===== config.mk =====
export PLATFORM = ihp-sg13g2
export DESIGN_NAME = shift_arbiter_flat
export DESIGN_NICKNAME = d
export VERILOG_FILES = /design/src/rtl/shift_arb_pkg.sv /design/src/rtl/shift_arbiter_if.sv /design/src/rtl/shift_core.sv /design/src/rtl/shift_arbiter.sv /design/src/flat_wrapper.sv
export SDC_FILE = /design/constraint.sdc
export NUM_CORES = 1
export LEC_CHECK = 0
export BUFFER_PORTS_ARGS = -buffer_cell sg13g2_buf_2
export CAP_MARGIN = 20
export CELL_PAD_IN_SITES_DETAIL_PLACEMENT = 1
export CELL_PAD_IN_SITES_GLOBAL_PLACEMENT = 1
export CORE_UTILIZATION = 45
export CTS_CLUSTER_DIAMETER = 80
export DETAILED_ROUTE_END_ITERATION = 16
export GPL_ROUTABILITY_DRIVEN = 0
export HOLD_SLACK_MARGIN = 0.05
export PLACE_DENSITY = 0.91
export SLEW_MARGIN = 20
export SYNTH_ARGS = -nofsm -noshare
export SYNTH_HDL_FRONTEND = slang
export SYNTH_HIERARCHICAL = 1
export SYNTH_SLANG_ARGS = --single-unit

===== constraint.sdc =====
create_clock -name clk -period 2.5 [get_ports clk]
set_input_delay 0.125 -clock clk [delete_from_list [all_inputs] [get_ports clk]]
set_output_delay 0.125 -clock clk [all_outputs]
set_load 0.01 [all_outputs]

===== src/rtl/shift_arb_pkg.sv =====
// Shared definitions for the two-requester shift arbiter: op encodings, FSM states, datapath width.
package shift_arb_pkg;

    localparam int DW = 32;

    typedef enum logic [1:0] {
        OP_SLL  = 2'b00,
        OP_SRL  = 2'b01,
        OP_RSVD = 2'b10,
        OP_SRA  = 2'b11
    } op_e;

    typedef enum logic {
        EMPTY = 1'b0,
        FULL  = 1'b1
    } state_e;

endpackage


===== src/rtl/shift_arbiter_if.sv =====
// Request/response bundle between the two requesters, the shift arbiter and the writeback consumer.
interface shift_arbiter_if #(
    parameter int DW    = 32,
    parameter int TAG_W = 4
);
    logic             r0_valid;
    logic             r0_ready;
    logic [DW-1:0]    r0_x;
    logic [31:0]      r0_shift;
    logic [1:0]       r0_op;
    logic [TAG_W-1:0] r0_tag;

    logic             r1_valid;
    logic             r1_ready;
    logic [DW-1:0]    r1_x;
    logic [31:0]      r1_shift;
    logic [1:0]       r1_op;
    logic [TAG_W-1:0] r1_tag;

    logic             resp_valid;
    logic             resp_ready;
    logic             resp_id;
    logic [TAG_W-1:0] resp_tag;
    logic [DW-1:0]    resp_data;
    logic             resp_err;

    modport master (
        output r0_valid, r0_x, r0_shift, r0_op, r0_tag,
        output r1_valid, r1_x, r1_shift, r1_op, r1_tag,
        output resp_ready,
        input  r0_ready, r1_ready,
        input  resp_valid, resp_id, resp_tag, resp_data, resp_err
    );

    modport slave (
        input  r0_valid, r0_x, r0_shift, r0_op, r0_tag,
        input  r1_valid, r1_x, r1_shift, r1_op, r1_tag,
        input  resp_ready,
        output r0_ready, r1_ready,
        output resp_valid, resp_id, resp_tag, resp_data, resp_err
    );
endinterface


===== src/rtl/shift_core.sv =====
// Combinational 32-bit barrel shifter (SLL/SRL/SRA) using the full 32-bit shift amount.
module shift_core
    import shift_arb_pkg::*;
(
    input  logic [DW-1:0] x,
    input  logic [31:0]   shift,
    input  logic [1:0]    op,
    output logic [DW-1:0] data,
    output logic          err
);
    logic       big;
    logic [4:0] amt;

    // Any bit above [4] means the whole word is shifted out.
    assign big = |shift[31:5];
    assign amt = shift[4:0];

    always_comb begin
        data = '0;
        err  = 1'b0;
        case (op_e'(op))
            OP_SLL:  data = big ? '0 : x << amt;
            OP_SRL:  data = big ? '0 : x >> amt;
            OP_SRA:  data = big ? {DW{x[DW-1]}} : DW'($signed(x) >>> amt);
            default: err  = 1'b1;
        endcase
    end
endmodule


===== src/rtl/shift_arbiter.sv =====
// Two-requester shift arbiter with a one-entry registered response buffer.
// Define SHIFT_ARB_RR_EN for round-robin arbitration; otherwise R0 has fixed priority.
module shift_arbiter
    import shift_arb_pkg::*;
#(
    parameter int TAG_W = 4
) (
    input logic            clk,
    input logic            reset,
    shift_arbiter_if.slave bus
);
    state_e           state, next_state;
    logic             can_accept, gnt0, gnt1, xfer;
    logic [DW-1:0]    sel_x, core_data;
    logic [31:0]      sel_shift;
    logic [1:0]       sel_op;
    logic [TAG_W-1:0] sel_tag;
    logic             core_err;

    logic             resp_id;
    logic [TAG_W-1:0] resp_tag;
    logic [DW-1:0]    resp_data;
    logic             resp_err;

`ifdef SHIFT_ARB_RR_EN
    logic rr_last;

    // On contention the requester that did not win last time is granted.
    always_comb begin
        gnt0 = bus.r0_valid;
        gnt1 = bus.r1_valid;
        if (bus.r0_valid && bus.r1_valid) begin
            gnt0 = rr_last;
            gnt1 = !rr_last;
        end
    end

    always_ff @(posedge clk) begin
        if (reset)     rr_last <= 1'b1;
        else if (xfer) rr_last <= bus.r1_ready;
    end
`else
    always_comb begin
        gnt0 = bus.r0_valid;
        gnt1 = bus.r1_valid && !bus.r0_valid;
    end
`endif

    // A held result blocks new grants until the consumer drains it.
    assign can_accept   = (state == EMPTY) || bus.resp_ready;
    assign bus.r0_ready = can_accept && gnt0;
    assign bus.r1_ready = can_accept && gnt1;
    assign xfer         = bus.r0_ready || bus.r1_ready;

    always_comb begin
        sel_x     = bus.r0_x;
        sel_shift = bus.r0_shift;
        sel_op    = bus.r0_op;
        sel_tag   = bus.r0_tag;
        if (bus.r1_ready) begin
            sel_x     = bus.r1_x;
            sel_shift = bus.r1_shift;
            sel_op    = bus.r1_op;
            sel_tag   = bus.r1_tag;
        end
    end

    shift_core u_core (
        .x     (sel_x),
        .shift (sel_shift),
        .op    (sel_op),
        .data  (core_data),
        .err   (core_err)
    );

    always_comb begin
        next_state = state;
        case (state)
            EMPTY:   if (xfer) next_state = FULL;
            FULL:    if (bus.resp_ready && !xfer) next_state = EMPTY;
            default: next_state = EMPTY;
        endcase
    end

    always_ff @(posedge clk) begin
        if (reset) state <= EMPTY;
        else       state <= next_state;
    end

    always_ff @(posedge clk) begin
        if (reset) begin
            resp_id   <= 1'b0;
            resp_tag  <= '0;
            resp_data <= '0;
            resp_err  <= 1'b0;
        end else if (xfer) begin
            resp_id   <= bus.r1_ready;
            resp_tag  <= sel_tag;
            resp_data <= core_data;
            resp_err  <= core_err;
        end
    end

    assign bus.resp_valid = (state == FULL);
    assign bus.resp_id    = resp_id;
    assign bus.resp_tag   = resp_tag;
    assign bus.resp_data  = resp_data;
    assign bus.resp_err   = resp_err;
endmodule


===== src/flat_wrapper.sv =====
// flat-port wrapper written by rule: the top's interface ports become plain ports
module shift_arbiter_flat import shift_arb_pkg::*;
#(
    parameter int TAG_W = 4
)
  (clk, reset, bus_r0_valid, bus_r0_x, bus_r0_shift, bus_r0_op, bus_r0_tag, bus_r1_valid, bus_r1_x, bus_r1_shift, bus_r1_op, bus_r1_tag, bus_resp_ready, bus_r0_ready, bus_r1_ready, bus_resp_valid, bus_resp_id, bus_resp_tag, bus_resp_data, bus_resp_err);
  shift_arbiter_if #(.DW(DW), .TAG_W(TAG_W)) bus_i ();
  input logic clk;
  input logic reset;
  input wire logic [$bits(bus_i.r0_valid)-1:0] bus_r0_valid;
  input wire logic [$bits(bus_i.r0_x)-1:0] bus_r0_x;
  input wire logic [$bits(bus_i.r0_shift)-1:0] bus_r0_shift;
  input wire logic [$bits(bus_i.r0_op)-1:0] bus_r0_op;
  input wire logic [$bits(bus_i.r0_tag)-1:0] bus_r0_tag;
  input wire logic [$bits(bus_i.r1_valid)-1:0] bus_r1_valid;
  input wire logic [$bits(bus_i.r1_x)-1:0] bus_r1_x;
  input wire logic [$bits(bus_i.r1_shift)-1:0] bus_r1_shift;
  input wire logic [$bits(bus_i.r1_op)-1:0] bus_r1_op;
  input wire logic [$bits(bus_i.r1_tag)-1:0] bus_r1_tag;
  input wire logic [$bits(bus_i.resp_ready)-1:0] bus_resp_ready;
  output wire logic [$bits(bus_i.r0_ready)-1:0] bus_r0_ready;
  output wire logic [$bits(bus_i.r1_ready)-1:0] bus_r1_ready;
  output wire logic [$bits(bus_i.resp_valid)-1:0] bus_resp_valid;
  output wire logic [$bits(bus_i.resp_id)-1:0] bus_resp_id;
  output wire logic [$bits(bus_i.resp_tag)-1:0] bus_resp_tag;
  output wire logic [$bits(bus_i.resp_data)-1:0] bus_resp_data;
  output wire logic [$bits(bus_i.resp_err)-1:0] bus_resp_err;
  assign bus_i.r0_valid = bus_r0_valid;
  assign bus_i.r0_x = bus_r0_x;
  assign bus_i.r0_shift = bus_r0_shift;
  assign bus_i.r0_op = bus_r0_op;
  assign bus_i.r0_tag = bus_r0_tag;
  assign bus_i.r1_valid = bus_r1_valid;
  assign bus_i.r1_x = bus_r1_x;
  assign bus_i.r1_shift = bus_r1_shift;
  assign bus_i.r1_op = bus_r1_op;
  assign bus_i.r1_tag = bus_r1_tag;
  assign bus_i.resp_ready = bus_resp_ready;
  assign bus_r0_ready = bus_i.r0_ready;
  assign bus_r1_ready = bus_i.r1_ready;
  assign bus_resp_valid = bus_i.resp_valid;
  assign bus_resp_id = bus_i.resp_id;
  assign bus_resp_tag = bus_i.resp_tag;
  assign bus_resp_data = bus_i.resp_data;
  assign bus_resp_err = bus_i.resp_err;
  shift_arbiter #(.TAG_W(TAG_W)) u_core (.clk(clk), .reset(reset), .bus(bus_i));
endmodule

Yosys cells after proc, flatten, opt, wreduce, memory -nomap -nowiden

Index checks and enable logic that the tools add are counted.
Widths: inputs -> output; s select.

Eq/ne operators: 2
Mux-type cells: 12
Reduce and logical (&&, ||, !) cells: 11
Bitwise operators: 1
Shift-type cells: 3

Operators with widths:

| operator           | count |
|---|---|
| $mux 32            | 5 |
| $pmux 32 s3        | 1 |
| $shl 32x5->32      | 1 |
| $shr 32x5->32      | 1 |
| $sshr 32x5->32     | 1 |
| $reduce_or 27->1   | 1 |
| $logic_and 1x1->1  | 4 |
| $mux 4             | 1 |
| $mux 1             | 3 |
| $reduce_or 3->1    | 1 |
| $eq 2x1->1 const B | 1 |
| $eq 2x2->1 const B | 1 |
| $logic_not 1->1    | 2 |
| $logic_not 2->1    | 1 |
| $logic_or 1x1->1   | 2 |
| $mux 2             | 1 |
| $pmux 1 s2         | 1 |
| $not 1->1          | 1 |

Word-level logic and storage cells: 34
Register bits: 39
Bits of input ports: 145

Logic depth before layout (Yosys ltp)

Gate-level depths: netlist of run 1.

Depth in word-level cells: 8
Depth in mapped cells: 18
Mapped depth without buffers: 11

Cells and area by module

The synthesis of run 1 kept the hierarchy.

Modules (own cells, without submodules):

| module        | area each (um^2) | cells an instance | seq. area each (um^2) | instances |
|---|---|---|---|---|
| shift_core    | 7,891.5          | 596               | 0.0                   | 1 |
| shift_arbiter | 4,537.8          | 259               | 1,910.6               | 1 |

Least setup slack after synthesis of run 1

No wires, ideal clock.

Path type: register to register
Start point: register u_core.state (netlist: u_core/bus.resp_valid)
End point: register u_core.resp_data[28] (netlist: u_core/bus.resp_data[28])
Setup slack: 472 ps
Cell stages (with the launch flop): 17
Library setup time: 126 ps
Arrival time: 1,902 ps
Clock period less this slack: 2,028 ps
Path buffers: 5
Data required time: 2,374 ps
Cell sequence: dfrbpq_1 nor2b_1 buf_2 nor2_2 buf_8 buf_8 mux2_1 nor4_2 nand4_1 or2_1 buf_4 buf_16 nor4_2 a221oi_1 o21ai_1 nand3_1 a21oi_1

Longest elaborated chain between the ends: 7
Elaborated cells between the ends (all ways): 19

RTL lines:

| what                       | line                                                 | RTL |
|---|---|---|
| start, declared            | shift_arbiter.sv:12                                  | `state_e state, next_state;` |
| start signal, assigned     | shift_arbiter.sv:87                                  | `else state <= next_state;` |
| $not 1->1 *                | shift_arbiter.sv:50                                  | `assign can_accept = (state == EMPTY) \|\| bus.resp_ready;` |
| $logic_or 1x1->1 *         | shift_arbiter.sv:50                                  |  |
| $logic_and 1x1->1 *        | shift_arbiter.sv:52                                  | `assign bus.r1_ready = can_accept && gnt1;` |
| $mux 32 *                  | shift_arbiter.sv:60                                  | `if (bus.r1_ready) begin` |
| net u_core.sel_shift[12]   | shift_arbiter.sv:15                                  | `logic [31:0] sel_shift;` |
| $reduce_or 27->1 *         | shift_core.sv:15                                     | `assign big = \|shift[31:5];` |
| $mux 32 (on tied branches) | shift_core.sv:24, shift_core.sv:22, shift_core.sv:23 |  |
| $pmux 32 s3 *              | shift_core.sv:21                                     | `case (op_e'(op))` |
| net u_core.core_data[28]   | shift_arbiter.sv:14                                  | `logic [DW-1:0] sel_x, core_data;` |
| end signal, assigned       | shift_arbiter.sv:99                                  | `resp_data <= core_data;` |
| end, declared              | shift_arbiter.sv:22                                  | `logic [DW-1:0] resp_data;` |

The timed path passes the listed nets; every way through them passes the cells marked *.
A chain may end at the register's enable or synchronous reset.

Worst setup path in the final report of run 1

Start point: register u_core.state (netlist: u_core/bus.resp_valid)
End point: register u_core.resp_data[23] (netlist: u_core/bus.resp_data[23])

Longest elaborated chain between the ends: 7
Elaborated cells between the ends (all ways): 19

RTL lines:

| what                                   | line                                                 | RTL |
|---|---|---|
| $not 1->1 *                            | shift_arbiter.sv:50                                  |  |
| $logic_or 1x1->1 *                     | shift_arbiter.sv:50                                  |  |
| $logic_and 1x1->1 *                    | shift_arbiter.sv:52                                  |  |
| $mux 32 *                              | shift_arbiter.sv:60                                  |  |
| net u_core.sel_x[17]                   | shift_arbiter.sv:14                                  |  |
| $sshr 32x5->32 (tied with other cells) | shift_core.sv:24                                     | `OP_SRA: data = big ? {DW{x[DW-1]}} : DW'($signed(x) >>> amt);` |
| $mux 32 (on tied branches)             | shift_core.sv:24, shift_core.sv:22, shift_core.sv:23 |  |
| $pmux 32 s3 *                          | shift_core.sv:21                                     |  |
| net u_core.core_data[23]               | shift_arbiter.sv:14                                  |  |

Marks and branches as above.

==> impl_metrics.ini, run 1 <==
[power]
p_sw_uw = 834
p_comb_share_pct = 48.6
seqPwrFrac_pct = 34.6
totalPowerFinal_uw = 2570
p_int_uw = 1730
power_density_mw_per_mm2 = 171
cellLeakagePower_uw = 0.699
swShare_pct = 32.5
p_clk_share_pct = 16.8
vdd_drop_max_v = 0.00227

[cts]
cts_max_level = 3
clk_path_buf_depth = 2
cts_root_buf = buf_8
cts_tree = built
numCtsBuffers = 9
clock-sinks = 39
cts.clk_slew.worst_paths_ns = 0.03
clk-insertion-delay-late_ns = 0.17

[setup_path]
r2r_cells = 14
worst-endpoint-arrival_ns = 2.40
cp_slowest_cell = mux2_1
critical_path.cell_chain = nor2b_1 > nor2_2 > buf_8 > buf_2 > buf_1 > mux2_1 > buf_1 > mux4_1 > a221oi_1 > nor2b_1 > a221oi_1 > o21ai_1 > nand3_1 > a21oi_1
critPathCaptureType = flop
critPathMaxFanout = 7
crit_type = flop to flop
worstPathRequired_ns = 2.55
crit_path_start_kind = flop
cpPeakStageDelay_ns = 0.26

[place]
port_buffers = 185
placed_cell_area_mm2 = 0.0147
dp_hpwl_um = 34500
dp_slack_ns = 0.0106

[outcome]
outcome = finished clean

[finish]
design.final.nets = 1294
synthToLayoutAreaGrowth_pct = 20.9
drive_above_1_share_pct = 23.2
antennaDiodeCount = 0
design_area_mm2 = 0.0150
nFillCells = 2002

[floorplanning]
die_w_um = 201
die_y_um = 201
dieArea_mm2 = 0.0405
num_rows = 43
num_tap_cells = 0
ios = 186
start_util_pct = 46.2
core_area_mm2 = 0.0269

[timing]
drv_fanout = 0
worst_slack_ns = 0.145
period_share_pct = 94.2
setup_viol = 0
hold_viol = 0
finClkSkew_ns = 0.00285
worst_pin_slew_ns = 0.352
max_freq_mhz = 425
slew_violations = 0
hold_slack_ns = 0.124
maxSlewHeadroom_pct = 86.0
min_period_ns = 2.36

[synthesis]
yosys-top-cells-area = mux2_1 23%, dfrbpq_1 15%, mux4_1 15%
yosys_warnings = 5
syn-instance-count = 855
ys_seq_area_share_pct = 15.4
synth_area_mm2 = 0.0124
synth_cell_types = 32
yosysTopAreaCellShare_pct = 22.8
synth_largest_area_cell = mux2_1
avgSynthCellArea_um2 = 14.5
ys_seq_elements = 39

[global_routing]
antenna_found_initial = 0
grt_pass1_wl_um = 60300
grt_max_degree = 9
grt_pass1_vias = 8225
grtUsageTotal_pct = 13.1
gr-total-overflow = 0

[detailed_routing]
via_count = 8090
drc_errors = 0
drtIter0Drc = 785
ant_nets = 0
drt_wl_total_um = 40400
vias_per_cell = 7.05
dr.pass1.iters = 5
wire_per_inst_um = 35.2

[min_path]
hold_path_class = input pin to flop
hold_depth = 2

[job]
drv_cap = 0
==> critical path, delay by kind of cell, from the launching register on <==
family,cells,cell delay (ns)
compound gates,4,0.56
mux,2,0.52
flops,1,0.18
simple gates,4,0.38
buf+inv,4,0.58
==> cells in the final DEF, fill, tap and decap left out <==
cell type	Yosys	final
tiehi	1	39
a21oi_1	70	70
mux4_1	50	50
buf_2	29	211
nor2_1	25	22
nor2_2	5	8
mux2_1	156	147
nor4_1	6	6
or2_1	6	6
nor4_2	7	7
nand4_1	5	5
nor3_2	1	2
a22oi_1	30	30
nor3_1	21	20
dfrbpq_1	39	39
and2_1	20	20
nand2b_1	19	19
buf_4	16	8
nor2b_2	0	1
buf_8	7	19
nand3b_1	1	1
and3_1	3	3
nor2b_1	25	24
buf_1	60	129
and4_1	1	1
nand2_1	52	52
a221oi_1	23	23
a21o_1	6	6
mux2_2	0	9
inv_2	1	1
o21ai_1	90	90
nand3_1	60	60
inv_1	19	20
==> per-stage QoR <==
stage               setup TNS [ns]  cells  util [%]
global route              -0.00972   1148      55.8
finish                           0   1148      55.8
CTS                              0   1141      55.5
detailed placement               0   1131      54.7
global placement                 0   1131      54.7
floorplan                        0    893         -
==> state kept, by name (all words and copies together), names as in the netlist <==
name                   count
u_core/bus.resp_id         1
u_core/bus.resp_err        1
u_core/bus.resp_valid      1
u_core/bus.resp_data      32
u_core/bus.resp_tag        4
==> power groups by stage <==
stage	combinational, µW	clock (µW)	sequential, µW
2_1_floorplan	822	0	898
3_3_place_gp	1170	0	894
3_5_place_dp	1210	0	894
4_1_cts	1210	438	888
5_1_grt	1320	462	889
6_report	1250	431	887
==> what timing repair did <==
item	4_1_cts	5_1_grt
gates resized for setup	0	16
endpoints found under the setup margin	0	27
setup buffers	0	7
hold buffers	0	0
==> final cells by class <==
cell class / instances / area, µm² / area share (%)
flip-flops and latches: 39 / 1910 / 12.7
inverters: 20 / 111 / 0.737
multi-input cells: 682 / 9300 / 61.9
tie cells: 39 / 283 / 1.88
clock buffers: 9 / 212 / 1.41
repair buffers: 358 / 3200 / 21.3
clock inverters: 1 / 5.44 / 0.0362
==> metal layers <==
metal,wire length (µm),GRT usage [%]
Metal3,17500,19.9
Metal2,20100,33.3
Metal5,101,0
Metal4,2680,0.619
==> cell usage after synthesis <==
cell and count:
buf_8 7, a21o_1 6, nand2b_1 19, o21ai_1 90, nor2_1 25, inv_2 1
nor3_2 1, buf_2 29, mux2_1 156, buf_4 16, nand4_1 5, nand2_1 52
nor4_2 7, mux4_1 50, dfrbpq_1 39, a221oi_1 23, nor3_1 21, nor2_2 5
and4_1 1, and2_1 20, or2_1 6, a22oi_1 30, buf_16 1, nor4_1 6
inv_1 19, and3_1 3, nand3b_1 1, nor2b_1 25, buf_1 60, nand3_1 60
a21oi_1 70, tiehi 1
==> final timing paths <==
check / startpoint / to / slack (ns)
worst max-delay path: u_core/bus.resp_valid / u_core/bus.resp_data[23] / 0.14
worst min-delay path: reset / u_core/bus.resp_id / 0.12
worst min register to register: u_core/bus.resp_tag[2] / u_core/bus.resp_tag[2] / 0.30
worst max register to register: u_core/bus.resp_valid / u_core/bus.resp_data[23] / 0.14
==> cell families after synthesis <==
family	count (synthesis)	share of synthesized area, %
other	1	0.0584
buffers and inverters	133	10.1
muxes	206	38.1
and+or+nand+nor	257	18.8
AOI/OAI and AO/OA	219	17.6
DFF	39	15.4
Note: power is estimated with default switching activity, not from simulation.
==> inputs of run 2 (changes only) <==
--- a/config.mk
+++ b/config.mk
@@ -15,6 +15,7 @@
 export GPL_ROUTABILITY_DRIVEN = 0
 export HOLD_SLACK_MARGIN = 0.05
 export PLACE_DENSITY = 0.91
+export SKIP_LAST_GASP = 1
 export SLEW_MARGIN = 20
 export SYNTH_ARGS = -nofsm -noshare
 export SYNTH_HDL_FRONTEND = slang
==> constraint.sdc (replaced) <==
create_clock -name clk -period 2.3 [get_ports clk]
set_input_delay 0.115 -clock clk [delete_from_list [all_inputs] [get_ports clk]]
set_output_delay 0.115 -clock clk [all_outputs]
set_load 0.01 [all_outputs]
==> run 2 against run 1 <==
Effect of this change:
- setup slack got worse by 0.099 ns
- via count up 7.2%
- largest cell class unchanged
- routed wire length grew 9.9%
- sequential share of layout area down 1.1 points
- core utilization up 5.6 points
- non-clock buffer count up 109
- fmax rose by 4.5%
==> impl_metrics.ini, run 2 (synthesized netlist as in run 1, its figures left out) <==
[outcome]
outcome = finished clean

[floorplanning]
num_rows = 43
start_util_pct = 46.2
num_tap_cells = 0
die_y_um = 201
core_area_mm2 = 0.0269
die_w_um = 201
dieArea_mm2 = 0.0405
ios = 186

[detailed_routing]
via_count = 8672
drt_wl_total_um = 44400
vias_per_cell = 6.90
drc_errors = 0
wire_per_inst_um = 35.3
dr.pass1.iters = 5
ant_nets = 0
drtIter0Drc = 833

[global_routing]
grtUsageTotal_pct = 13.5
grt_pass1_vias = 8497
grt_max_degree = 9
grt_pass1_wl_um = 62400
gr-total-overflow = 0
antenna_found_initial = 0

[finish]
antennaDiodeCount = 0
regArea_mm2 = 0.00191
layoutNonFillerInstCount = 1257
nFillCells = 1969
largestRegisters = u_core/bus.resp_data (32), u_core/bus.resp_tag (4)
fin_util_pct = 61.4
layout_commonest_cell = buf_2
layout_common_cells = 222 x buf_2, 188 x buf_1, 130 x mux2_1, 90 x o21ai_1, 67 x a21oi_1
drive_above_1_share_pct = 28.6
largest_reg_flops = 32
design.final.nets = 1403
synthToLayoutAreaGrowth_pct = 33.0
top_register = u_core/bus.resp_data
multi_input_area_mm2 = 0.00945

[cts]
cts_root_buf = buf_8
numCtsBuffers = 9
hold_buffers = 0
cts.clk_slew.worst_paths_ns = 0.03
clk_path_buf_depth = 2
clk-insertion-delay-late_ns = 0.17
cts_tree = built
clock-sinks = 39
cts_max_level = 3

[timing]
worst_pin_slew_ns = 0.282
min_period_ns = 2.25
maxSlewHeadroom_pct = 88.8
hold_viol = 0
max_freq_mhz = 444
slew_violations = 0
setup_viol = 0
worst_slack_ns = 0.0461
finClkSkew_ns = 0.00220
grt_setup_unrepaired = yes
tns_ns = 0
drv_fanout = 0
period_share_pct = 98.0

[place]
dp_slack_ns = -0.124
port_buffers = 185
dp_hpwl_um = 36400
dpl.cell_count = 1196

[job]
drv_cap = 0

[setup_path]
crit_path_start_kind = flop
worstPathRequired_ns = 2.34
critPathMaxFanout = 8
critPathCaptureType = flop
worst-endpoint-arrival_ns = 2.30
crit_type = flop to flop

[power]
cellLeakagePower_uw = 0.614
totalPowerFinal_uw = 2970
power_density_mw_per_mm2 = 180
vdd_drop_max_v = 0.00377

[min_path]
hold_path_class = input pin to flop
==> run 2: cell type report <==
type	count	area share (%)
Inverter	20	0.681
Sequential cell	39	11.6
Tie cell	39	1.71
Clock buffer	9	1.28
Multi-Input combinational cell	682	57.2
Clock inverter	1	0.0329
Timing Repair Buffer	467	27.5
==> run 2: where the power goes <==
part	internal (µW)	total (µW)	switching, µW
combinational	755	1530	779
sequential	955	966	10.5
clock	288	468	180
==> run 2: metrics by stage <==
stage | area [µm²] | hold WS (ns)
2_1_floorplan | 12700 | 0.236
3_3_place_gp | 15400 | 0.277
3_5_place_dp | 15400 | 0.278
4_1_cts | 15700 | 0.109
5_1_grt | 16500 | 0.109
6_report | 16500 | 0.121
==> run 2: layer usage <==
| metal | global-route usage (%) | routed length (µm) |
|---|---|---|
| Metal5 | 0 | 112 |
| Metal4 | 1.05 | 4030 |
| Metal3 | 19.9 | 17900 |
| Metal2 | 34.8 | 22300 |
==> run 2: what timing repair did <==
action,in CTS,in global routing
gates resized for setup,2,107
endpoints found under the hold margin,0,0
pin swaps,6,38
setup buffers,3,49
setup endpoints to repair,16,32
==> run 2: final timing paths <==
check                             start                        to  slack, ns  cells after the start
setup reg to reg  u_core/bus.resp_valid  u_core/bus.resp_data[10]       0.05                     14
hold / removal                    reset        u_core/bus.resp_id       0.12                      2
hold reg to reg      u_core/bus.resp_id        u_core/bus.resp_id       0.29                      2
setup / recovery  u_core/bus.resp_valid  u_core/bus.resp_data[10]       0.05                     14
==> run 2: worst max-delay path, stage by stage, from the launching register on <==
cell	delay, ns
dfrbpq_2	0.18
nor2b_2	0.09
nor2_2	0.13
buf_8	0.13
mux2_2	0.21
buf_8	0.11
buf_4	0.10
mux2_1	0.17
nand2b_1	0.11
o21ai_1	0.15
o21ai_1	0.21
a221oi_1	0.15
a21oi_1	0.16
nand3_1	0.12
a21oi_1	0.09
